File: src/rtl/alarm_clock_pkg.sv
// Shared types and constants for the alarm clock serial time-entry path.
// BCD time layout, ASCII frame symbols, range limits and FSM encodings.
package alarm_clock_pkg;

  typedef struct packed {
    logic [7:0] hr;
    logic [7:0] min;
    logic [7:0] sec;
  } bcd_time_t;

  localparam logic [7:0] HDR_CLOCK  = 8'h54;
  localparam logic [7:0] HDR_ALARM  = 8'h41;
  localparam logic [7:0] ASCII_CR   = 8'h0D;
  localparam logic [7:0] ASCII_ZERO = 8'h30;
  localparam logic [7:0] ASCII_NINE = 8'h39;

  localparam logic [7:0] MAX_HR_BCD = 8'h23;
  localparam logic [7:0] MAX_MS_BCD = 8'h59;

  typedef enum logic [2:0] {
    RX_IDLE,
    RX_START,
    RX_DATA,
    RX_PARITY,
    RX_STOP
  } rx_state_t;

  typedef enum logic [1:0] {
    P_IDLE,
    P_DIGITS,
    P_WAIT_CR
  } parse_state_t;

  function automatic logic is_digit(input logic [7:0] b);
    return (b >= ASCII_ZERO) && (b <= ASCII_NINE);
  endfunction

endpackage

File: src/rtl/uart_rx_byte.sv
// Oversampling UART byte receiver: rx synchronizer, tick divider, byte FSM.
// Define TIME_RX_PARITY_EN to expect an even-parity bit before the stop bit.
module uart_rx_byte
  import alarm_clock_pkg::*;
#(
  parameter int CLK_HZ     = 50_000_000,
  parameter int BAUD       = 9600,
  parameter int OVERSAMPLE = 16
) (
  input  logic       CLK,
  input  logic       reset,
  input  logic       rx,
  output logic [7:0] data,
  output logic       byte_valid,
  output logic       byte_err
);

  localparam int DIV  = CLK_HZ / (BAUD * OVERSAMPLE);
  localparam int DW   = (DIV > 1) ? $clog2(DIV) : 1;
  localparam int TW   = $clog2(OVERSAMPLE);
  localparam int HALF = OVERSAMPLE / 2;

  logic [1:0]    r_sync;
  logic          w_rx;
  logic [DW-1:0] r_div;
  logic          w_tick;
  rx_state_t     r_state;
  rx_state_t     w_state_n;
  logic [TW-1:0] r_tcnt;
  logic [2:0]    r_bit;
  logic [7:0]    r_shift;
  logic          r_valid;
  logic          r_err;
  logic          w_samp;
`ifdef TIME_RX_PARITY_EN
  logic          r_par_bad;
`endif

  assign w_rx       = r_sync[1];
  assign w_tick     = (r_div == DW'(DIV - 1));
  assign data       = r_shift;
  assign byte_valid = r_valid;
  assign byte_err   = r_err;

  // two-flop synchronizer, idles high
  always_ff @(posedge CLK) begin
    if (reset) r_sync <= 2'b11;
    else       r_sync <= {r_sync[0], rx};
  end

  // free-running oversample tick divider
  always_ff @(posedge CLK) begin
    if (reset || w_tick) r_div <= '0;
    else                 r_div <= r_div + 1'b1;
  end

  // byte FSM state register
  always_ff @(posedge CLK) begin
    if (reset) r_state <= RX_IDLE;
    else       r_state <= w_state_n;
  end

  // byte FSM next state
  always_comb begin
    w_state_n = r_state;
    case (r_state)
      RX_IDLE:  if (!w_rx) w_state_n = RX_START;
      RX_START: if (w_samp) w_state_n = w_rx ? RX_IDLE : RX_DATA;
      RX_DATA:
        if (w_samp && r_bit == 3'd7) begin
`ifdef TIME_RX_PARITY_EN
          w_state_n = RX_PARITY;
`else
          w_state_n = RX_STOP;
`endif
        end
`ifdef TIME_RX_PARITY_EN
      RX_PARITY: if (w_samp) w_state_n = RX_STOP;
`endif
      RX_STOP:  if (w_samp) w_state_n = RX_IDLE;
      default:  w_state_n = RX_IDLE;
    endcase
  end

  // sample point: half a bit into start, full bit elsewhere
  always_comb begin
    w_samp = 1'b0;
    case (r_state)
      RX_IDLE:  w_samp = 1'b0;
      RX_START: w_samp = w_tick && (r_tcnt == TW'(HALF - 1));
      default:  w_samp = w_tick && (r_tcnt == TW'(OVERSAMPLE - 1));
    endcase
  end

  // tick counting, shift register and result pulses
  always_ff @(posedge CLK) begin
    if (reset) begin
      r_tcnt    <= '0;
      r_bit     <= '0;
      r_shift   <= '0;
      r_valid   <= 1'b0;
      r_err     <= 1'b0;
`ifdef TIME_RX_PARITY_EN
      r_par_bad <= 1'b0;
`endif
    end else begin
      r_valid <= 1'b0;
      r_err   <= 1'b0;
      if (r_state == RX_IDLE || w_samp) r_tcnt <= '0;
      else if (w_tick)                  r_tcnt <= r_tcnt + 1'b1;
      if (w_samp) begin
        case (r_state)
          RX_START: begin
            r_bit     <= '0;
`ifdef TIME_RX_PARITY_EN
            r_par_bad <= 1'b0;
`endif
          end
          RX_DATA: begin
            r_shift <= {w_rx, r_shift[7:1]};
            r_bit   <= r_bit + 1'b1;
          end
`ifdef TIME_RX_PARITY_EN
          RX_PARITY: r_par_bad <= (w_rx != ^r_shift);
          RX_STOP: begin
            r_valid <= w_rx && !r_par_bad;
            r_err   <= !(w_rx && !r_par_bad);
          end
`else
          RX_STOP: begin
            r_valid <= w_rx;
            r_err   <= !w_rx;
          end
`endif
          default: ;
        endcase
      end
    end
  end

endmodule

File: src/rtl/time_set_uart_rx.sv
// Serial time-entry receiver: parses "T/A HHMMSS CR", range-checks, loads.
// TIME_RX_PARITY_EN (in uart_rx_byte) adds an even-parity bit per byte.
module time_set_uart_rx
  import alarm_clock_pkg::*;
#(
  parameter int CLK_HZ     = 50_000_000,
  parameter int BAUD       = 9600,
  parameter int OVERSAMPLE = 16
) (
  input  logic        CLK,
  input  logic        reset,
  input  logic        rx,
  output logic [23:0] time_out,
  output logic        load_clock,
  output logic        load_alarm,
  output logic        frame_err,
  output logic        busy
);

  logic [7:0]   w_data;
  logic         w_bv;
  logic         w_be;
  parse_state_t r_state;
  parse_state_t w_state_n;
  logic [23:0]  r_digits;
  logic [2:0]   r_cnt;
  logic         r_tgt_alarm;
  bcd_time_t    r_time;
  logic         r_ld_clk;
  logic         r_ld_alm;
  logic         r_ferr;
  logic         w_is_hdr;
  logic         w_hdr;
  logic         w_dig;
  logic         w_acc;
  logic         w_err;
  bcd_time_t    w_cand;

  uart_rx_byte #(
    .CLK_HZ     (CLK_HZ),
    .BAUD       (BAUD),
    .OVERSAMPLE (OVERSAMPLE)
  ) u_rx (
    .CLK        (CLK),
    .reset      (reset),
    .rx         (rx),
    .data       (w_data),
    .byte_valid (w_bv),
    .byte_err   (w_be)
  );

  assign w_is_hdr   = (w_data == HDR_CLOCK) || (w_data == HDR_ALARM);
  assign w_cand     = bcd_time_t'(r_digits);
  assign time_out   = r_time;
  assign load_clock = r_ld_clk;
  assign load_alarm = r_ld_alm;
  assign frame_err  = r_ferr;
  assign busy       = (r_state != P_IDLE);

  // parser state register
  always_ff @(posedge CLK) begin
    if (reset) r_state <= P_IDLE;
    else       r_state <= w_state_n;
  end

  // parser next state and per-byte decisions
  always_comb begin
    w_state_n = r_state;
    w_hdr     = 1'b0;
    w_dig     = 1'b0;
    w_acc     = 1'b0;
    w_err     = 1'b0;
    if (w_be) begin
      w_err     = 1'b1;
      w_state_n = P_IDLE;
    end else if (w_bv) begin
      unique case (r_state)
        P_IDLE:
          if (w_is_hdr) begin
            w_hdr     = 1'b1;
            w_state_n = P_DIGITS;
          end
        P_DIGITS:
          if (is_digit(w_data)) begin
            w_dig = 1'b1;
            if (r_cnt == 3'd5) w_state_n = P_WAIT_CR;
          end else if (w_is_hdr) begin
            w_err = 1'b1;
            w_hdr = 1'b1;
          end else begin
            w_err     = 1'b1;
            w_state_n = P_IDLE;
          end
        P_WAIT_CR: begin
          w_state_n = P_IDLE;
          if (w_data == ASCII_CR &&
              w_cand.hr  <= MAX_HR_BCD &&
              w_cand.min <= MAX_MS_BCD &&
              w_cand.sec <= MAX_MS_BCD)
            w_acc = 1'b1;
          else
            w_err = 1'b1;
        end
        default: w_state_n = P_IDLE;
      endcase
    end
  end

  // digit capture, time register and strobes
  always_ff @(posedge CLK) begin
    if (reset) begin
      r_digits    <= '0;
      r_cnt       <= '0;
      r_tgt_alarm <= 1'b0;
      r_time      <= '0;
      r_ld_clk    <= 1'b0;
      r_ld_alm    <= 1'b0;
      r_ferr      <= 1'b0;
    end else begin
      r_ld_clk <= w_acc && !r_tgt_alarm;
      r_ld_alm <= w_acc && r_tgt_alarm;
      r_ferr   <= w_err;
      if (w_hdr) begin
        r_tgt_alarm <= (w_data == HDR_ALARM);
        r_cnt       <= '0;
      end
      if (w_dig) begin
        r_digits <= {r_digits[19:0], w_data[3:0]};
        r_cnt    <= r_cnt + 1'b1;
      end
      if (w_acc) r_time <= w_cand;
    end
  end

endmodule

File: config.mk
export PLATFORM = asap7
export DESIGN_NAME = time_set_uart_rx
export DESIGN_NICKNAME = d
export VERILOG_FILES = /design/src/rtl/alarm_clock_pkg.sv /design/src/rtl/uart_rx_byte.sv /design/src/rtl/time_set_uart_rx.sv
export SDC_FILE = /design/constraint.sdc
export NUM_CORES = 1
export LEC_CHECK = 0
export BUFFER_PORTS_ARGS = -buffer_cell BUFx4_ASAP7_75t_R
export CAP_MARGIN = 0
export CORE_MARGIN = 3
export CORE_UTILIZATION = 40
export CORNER = TC
export CTS_BUF_LIST = BUFx2_ASAP7_75t_R
export DETAILED_ROUTE_END_ITERATION = 16
export GPL_ROUTABILITY_DRIVEN = 0
export SLEW_MARGIN = 10
export SYNTH_ARGS = -nofsm -noshare
export SYNTH_HDL_FRONTEND = slang
export SYNTH_SLANG_ARGS = --single-unit
export TNS_END_PERCENT = 50
File: constraint.sdc
# times in ps, capacitances in fF
create_clock -name CLK -period 304 [get_ports CLK]
set_input_delay 15.2 -clock CLK [delete_from_list [all_inputs] [get_ports CLK]]
set_output_delay 15.2 -clock CLK [all_outputs]
set_load 1 [all_outputs]
==> results.sh, run 1 <==
export IMPL_dieArea_um2=330
export IMPL_start_util_pct=41.2
export IMPL_cts_root_buf="BUFx2"
export IMPL_wirelength_mm=1.05
export IMPL_clk_latency_ps=71
export IMPL_fin_cells=590
export IMPL_grt_max_degree=44
export IMPL_tritoncts="built"
export IMPL_synth_adder_area_share_pct=0
export IMPL_ir_drop_mv=3.09
export IMPL_path_clk_slew_ps=44
export IMPL_via_per_inst=6.68
export IMPL_cts_buffer_depth=2
export IMPL_cap_violations=0
export IMPL_dp_cells=568
export IMPL_grt_pass1_vias=3655
export IMPL_ff2ff_path_depth=5
export IMPL_cp_slowest_stage_delay_ps=77
export IMPL_synth_compound_area_share_pct=19.3
export IMPL_fin_skew_ps=8.45
export IMPL_post_route_util_pct=46.6
export IMPL_setup_viol=0
export IMPL_cp_depth=5
export IMPL_use_m3_pct=7.11
export IMPL_synth_area_leader_cell="DFFHQNx1"
export IMPL_placed_area_um2=65.1
export IMPL_power_leakage_uw=0.0646
export IMPL_dr_total_vias=3942
export IMPL_yosys_area_top_type_share_pct=43.4
export IMPL_port_buffers=30
export IMPL_cts_hold_buf=6
export IMPL_dp_hpwl_um=763
export IMPL_synthXorXnorAreaFrac_pct=1.63
export IMPL_gr_total_overflow=0
export IMPL_tightest_slew_ps=89.2
export IMPL_drt_initial_drc_count=100
export IMPL_crit_buf_inv=0
export IMPL_grtUsagem2_pct=10.1
export IMPL_path_cells="NAND3x1, OR5x1, AOI211x1, AND5x1, AO221x2"
export IMPL_synth_comb_area_leader="simple AND/OR/NAND/NOR gates"
export IMPL_fp_dieH_um=18.2
export IMPL_busiest_layer="M2"
export IMPL_cts_sinks=88
export IMPL_synth_cell_type_count=27
export IMPL_drv_slew=0
export IMPL_finalHoldViolCount=0
export IMPL_synth_area_um2=59.2
export IMPL_avgSynthCellArea_um2=0.131
export IMPL_layout_commonest_cell="DFFHQNx1"
export IMPL_cp_data_required_time_ps=363
export IMPL_netlist_instances=451
export IMPL_hold_path_class="input port to flop"
export IMPL_grt_pass1_wl_mm=1.75
export IMPL_dr_pass1_iters=4
export IMPL_rows=44
export IMPL_min_path_cells=5
export IMPL_final_layout_size_suffix_gt1_share_pct=30.9
export IMPL_finalCritPeriodShare_pct=91.2
export IMPL_arrival_ps=336
export IMPL_finalNetCount=500
export IMPL_final_cell_mix="88 x DFFHQNx1, 73 x INVx1, 50 x NAND2x1"
export IMPL_netlist_top_cells_area="DFFHQNx1 43%, OA211x2 7.5%, NAND2x1 7.4%"
export IMPL_end_kind="flop"
export IMPL_relSlewSlack_pct=72.1
export IMPL_ys_ff_latch=88
export IMPL_area_growth_pct=13.2
export IMPL_top_level_ports=31
export IMPL_tns_ps=0
export IMPL_fmax_mhz=3610
export IMPL_ant_nets=0
export IMPL_die_width_um=18.2
export IMPL_power_density_mw_per_mm2=9220
export IMPL_slowest_stage="DFFHQNx1"
export IMPL_wl_per_cell_um=1.78
export IMPL_grtUsageTotal_pct=4.06
export IMPL_syn_num_nets=454
export IMPL_cts_made_buffers=9
export IMPL_cts_setup_buffers=0
export IMPL_drc=0
export IMPL_ctsResizeCount=0
export IMPL_cp_top_family="simple AND/OR/NAND/NOR gates"
export IMPL_start_kind="flop"
export IMPL_status="finished, final reports clean"
export IMPL_cp_max_fo=7
export IMPL_final_area_um2=67.0
export IMPL_rsz0062_at_grt="false"
export IMPL_coreArea_um2=144
export IMPL_grt_m4_usage_pct=1.45
export IMPL_critPathKind="flop to flop"
export IMPL_synth_seq_area_share_pct=43.4
export IMPL_synth_warnings=1
export IMPL_htree_levels=3
export IMPL_layout_min_cycle_time_ps=277
export IMPL_n_antenna_cell=0
export IMPL_synthSimpleGateAreaFrac_pct=26.8
## routing by layer
metal | up-vias | routed length (um)
M1 | 1639 | -
M2 | 2115 | 498
M3 | 161 | 461
M4 | 27 | 69
M5 | 0 | 23
M6 | 0 | 0
M7 | - | 0
## final cells by class
| type | instances | area, um^2 |
|---|---|---|
| multi-input combinational | 263 | 28.2 |
| clock buffer | 10 | 0.729 |
| clock inverter | 6 | 0.744 |
| tap | 88 | 2.57 |
| timing repair buffer | 62 | 5.89 |
| sequential | 88 | 25.7 |
| inverter | 73 | 3.19 |
| fill | 743 | 76.7 |
## path summary, 6_finish.rpt
check | slack [ps] | from | to
max | 27 | u_rx.r_div[4]$_SDFF_PP0_ | u_rx.r_bit[1]$_SDFFE_PP0P_
min | 18 | reset | u_rx.r_tcnt[3]$_SDFFE_PP0P_
max reg2reg | 27 | u_rx.r_div[4]$_SDFF_PP0_ | u_rx.r_bit[1]$_SDFFE_PP0P_
min reg2reg | 44 | u_rx.r_sync[0]$_SDFF_PP1_ | u_rx.r_sync[1]$_SDFF_PP1_
## stage by stage
stage / setup WS (ps) / total power (uW) / hold slack, ps
floorplan: 21.2 / 454 / 25.3
global placement: 32.9 / 463 / 46.8
detailed placement: 28.7 / 464 / 46.1
CTS: 24.7 / 622 / 14.2
global route: 14.6 / 639 / 11.9
finish: 26.8 / 618 / 17.7
## state kept, by name (all words and copies together) (netlist names)
name,flops
r_tgt_alarm,1
u_rx.r_bit,3
time_out,24
u_rx.r_sync,2
u_rx.byte_valid,1
u_rx.data,8
r_state,2
load_clock,1
r_cnt,3
u_rx.byte_err,1
frame_err,1
load_alarm,1
r_digits,24
u_rx.r_tcnt,4
u_rx.r_state,3
u_rx.r_div,9
## cells in the mapped netlist
cell      count
OAI21x1       5
AND4x1       28
AND3x1       28
AND2x2       18
OR3x1        13
OR5x1         1
OR2x2         6
BUFx6f        1
XNOR2x2       3
OA211x2      38
BUFx2        22
AOI21x1       5
AO21x1        4
AO221x2       1
AOI211x1     24
AO221x1       1
OR4x1         2
DFFHQNx1     88
NAND2x1      50
BUFx3         4
AND5x1       10
INVx1        73
XOR2x2        3
OA21x2        8
AOI22x1       1
NOR2x1       11
NAND3x1       3
## where the power goes
part           switching (uW)  internal, uW  total (uW)
logic                    51.0          43.6        94.6
registers                5.69           349         355
clock network             125          43.6         169
## kinds of logic (layout without fill, tap and decap cells)
kind of cell,after synthesis,count (layout)
xor+xnor,6,6
compound gates,87,87
buf+inv,100,151
simple gates,170,170
flops,88,88
## worst register-to-register path, delay by kind of cell, from the launching register on
family / cells / stage delay, ps
AO/OA/AOI/OAI: 2 / 70
flip-flops: 1 / 77
AND/OR/NAND/NOR: 3 / 119
No activity file was read; power rests on OpenSTA's default activity.
==> run 2, diff against run 1 <==
Settings changed: ABC_AREA set to 1, SLEW_MARGIN 10 to unset.
==> run 2 against run 1 <==
  * Highest routed layer unchanged
  * Flip-flop and latch count is the same
  * Final area grew 13%
  * Largest cell class unchanged
  * Setup slack lost 12 ps
  * Die area grew 11%
  * Power shrank 13%
  * Clock skew shrank 1.5 ps
  * Clock-buffer cell count grew 2
==> results.sh, run 2 <==
export IMPL_syn_num_nets=545
export IMPL_via_per_inst=5.89
export IMPL_rows=47
export IMPL_startpoint="u_rx.r_state[1]$_SDFFE_PP0P_"
export IMPL_switching_power_uw=144
export IMPL_relSlewSlack_pct=65.5
export IMPL_synth_cell_type_count=33
export IMPL_path_clk_slew_ps=40
export IMPL_finalCritPeriodShare_pct=95.0
export IMPL_tritoncts="built"
export IMPL_drt_initial_drc_count=89
export IMPL_netSwitchingFraction_pct=26.6
export IMPL_power_density_mw_per_mm2=7150
export IMPL_grt_pass1_vias=3996
export IMPL_wirelength_mm=1.09
export IMPL_post_route_util_pct=45.6
export IMPL_worst_setup_path_endpoint="u_rx.data[0]$_SDFFE_PP0P_"
export IMPL_netlist_top_cells_area="DFFHQNx1 37%, OAI21x1 7.6%, NAND2x1 7.2%"
export IMPL_port_buffers=30
export IMPL_fillCellCount=856
export IMPL_ff2ff_path_depth=8
export IMPL_top_level_ports=31
export IMPL_tightest_slew_ps=110
export IMPL_final_layout_size_suffix_gt1_share_pct=30.8
export IMPL_ctsResizeCount=0
export IMPL_end_kind="flop"
export IMPL_cts_buffer_depth=2
export IMPL_wl_m4_um=42
export IMPL_cts_setup_buffers=0
export IMPL_netlist_instances=542
export IMPL_grtUsageTotal_pct=3.84
export IMPL_wl_per_cell_um=1.61
export IMPL_r2r_end="u_rx.data[0]$_SDFFE_PP0P_"
export IMPL_wl_m3_um=559
export IMPL_seqPwrFrac_pct=63.9
export IMPL_dieArea_um2=365
export IMPL_clk_latency_ps=69
export IMPL_synth_seq_area_share_pct=37.3
export IMPL_multi_input_area_um2=36.6
export IMPL_cts_made_buffers=9
export IMPL_finalHoldViolCount=0
export IMPL_internal_power_uw=397
export IMPL_n_antenna_cell=0
export IMPL_critPathKind="flop to flop"
export IMPL_reg2reg_from="u_rx.r_state[1]$_SDFFE_PP0P_"
export IMPL_seqCellArea_um2=25.7
export IMPL_grt_pass1_wl_mm=1.86
export IMPL_layout_min_cycle_time_ps=289
export IMPL_dp_hpwl_um=857
export IMPL_dr_total_vias=4014
export IMPL_ys_ff_latch=88
export IMPL_gr_total_overflow=0
export IMPL_yosysMostFrequentCell="INVx1"
export IMPL_worst_r2r_setup_slack_ps=15
export IMPL_tns_ps=0
export IMPL_rsz0062_at_grt="false"
export IMPL_yosys_area_top_type_share_pct=37.3
export IMPL_die_width_um=19.1
export IMPL_finalNetCount=587
export IMPL_status="finished, final reports clean"
export IMPL_arrival_ps=342
export IMPL_setup_viol=0
export IMPL_power_frac_comb_pct=8.4
export IMPL_final_cell_mix="91 x INVx1, 88 x DFFHQNx1, 57 x NAND2x1"
export IMPL_ir_drop_mv=2.17
export IMPL_drv_slew=0
export IMPL_dr_pass1_iters=3
export IMPL_start_kind="flop"
export IMPL_ant_nets=0
export IMPL_synth_area_leader_cell="DFFHQNx1"
export IMPL_cts_root_buf="BUFx2"
export IMPL_wl_m2_um=470
export IMPL_area_growth_pct=9.87
export IMPL_power_leakage_uw=0.0749
export IMPL_drc=0
export IMPL_fp_dieH_um=19.1
export IMPL_cp_max_fo=8
export IMPL_layout_commonest_cell="INVx1"
export IMPL_cap_violations=0
export IMPL_hold_ws_ps=8.62
export IMPL_fmax_mhz=3460
export IMPL_coreArea_um2=166
export IMPL_synth_main_ff_cell="DFFHQNx1"
export IMPL_async_flop_share_pct=0
export IMPL_cp_data_required_time_ps=357
export IMPL_synth_warnings=1
export IMPL_yosys_top_cells_count="92 x INVx1, 88 x DFFHQNx1, 57 x NAND2x1"
export IMPL_grt_max_degree=27
export IMPL_cts_sinks=88
export IMPL_start_util_pct=41.5
export IMPL_htree_levels=3
export IMPL_clock_power_share_pct=27.7
export IMPL_avgSynthCellArea_um2=0.127
export IMPL_synth_area_um2=68.8
export IMPL_hold_path_class="input port to flop"
export IMPL_fin_skew_ps=6.97
run 2: cell count changes after synthesis, moves of 24 or more:
| cell | before | now |
|---|---|---|
| AOI21x1 | 5 | 35 |
| AND4x1 | 28 | 3 |
| OA21x2 | 8 | 41 |
| AOI211x1 | 24 | 0 |
| OA211x2 | 38 | 0 |
| NOR2x1 | 11 | 38 |
| OAI21x1 | 5 | 45 |
run 2: how the worst min path moves through the flow:
stage	from	to	slack [ps]	depth (start not counted)
2_1_floorplan	rx	u_rx.r_sync[0]$_SDFF_PP1_	25	1
6_report	reset	u_rx.r_sync[1]$_SDFF_PP1_	9	4
4_1_cts	reset	u_rx.r_sync[1]$_SDFF_PP1_	2	4
3_3_place_gp	u_rx.r_sync[0]$_SDFF_PP1_	u_rx.r_sync[1]$_SDFF_PP1_	47	1
3_5_place_dp	u_rx.r_sync[0]$_SDFF_PP1_	u_rx.r_sync[1]$_SDFF_PP1_	46	1
5_1_grt	reset	u_rx.r_sync[1]$_SDFF_PP1_	2	4
run 2: cells by family (layout without fill, tap and decap cells):
family | count (synthesis) | in the layout | synth area share, %
AOI/OAI and AO/OA | 134 | 134 | 21.3
xor gates and xnor gates | 5 | 5 | 1.17
buffers and inverters | 118 | 163 | 9.60
DFF | 88 | 88 | 37.3
and+or+nand+nor | 197 | 197 | 30.7
run 2: what timing repair did:
action                     CTS  global route
hold endpoints to repair     4             0
hold buffers                 4             0
setup endpoints to repair    0             0
run 2: worst max-delay path, cell delays in order (launching register included):
cell and delay, ps:
DFFHQNx1 76, NAND2x2 27, NOR2x1 27, NOR2x1 21, NOR3x1 24, NAND2x2 32, BUFx3 37, OAI21x1 14
AOI21x1 13
run 2: power groups by stage:
stage	registers [uW]	clock network (uW)	logic, uW
after global routing	345	164	48.3
final	345	150	45.4
after global placement	361	0	44.8
after CTS	345	154	45.9
after detailed placement	361	0	45.0
after floorplan	359	0	44.1
run 2: through the flow:
stage / setup WS (ps) / instances / power (uW) / area (um^2)
finish: 15.3 / 681 / 540 / 75.6
global route: 1.73 / 681 / 557 / 75.6
CTS: 14.2 / 681 / 545 / 75.6
detailed placement: 23.2 / 663 / 406 / 74.3
global placement: 24.1 / 663 / 406 / 74.3
floorplan: 32.5 / 542 / 403 / 68.8
run 2: layout make-up:
| cell class | instances | share of cell area [%] |
|---|---|---|
| clock buffer | 12 | 1.16 |
| clock inverter | 2 | 0.154 |
| inverter | 98 | 5.92 |
| multi-input combinational | 336 | 48.3 |
| tap | 94 | 3.63 |
| timing repair buffer | 51 | 6.86 |
| sequential | 88 | 33.9 |
run 2: layer usage:
layer / GRT usage (%) / share of wire (%) / up-vias
M7: 0 / 0 / -
M3: 7.91 / 51 / 67
M1: - / - / 1774
M6: 0 / 0 / 0
M2: 8.18 / 43 / 2141
M4: 1.41 / 3.8 / 32
M5: 1.05 / 1.9 / 0
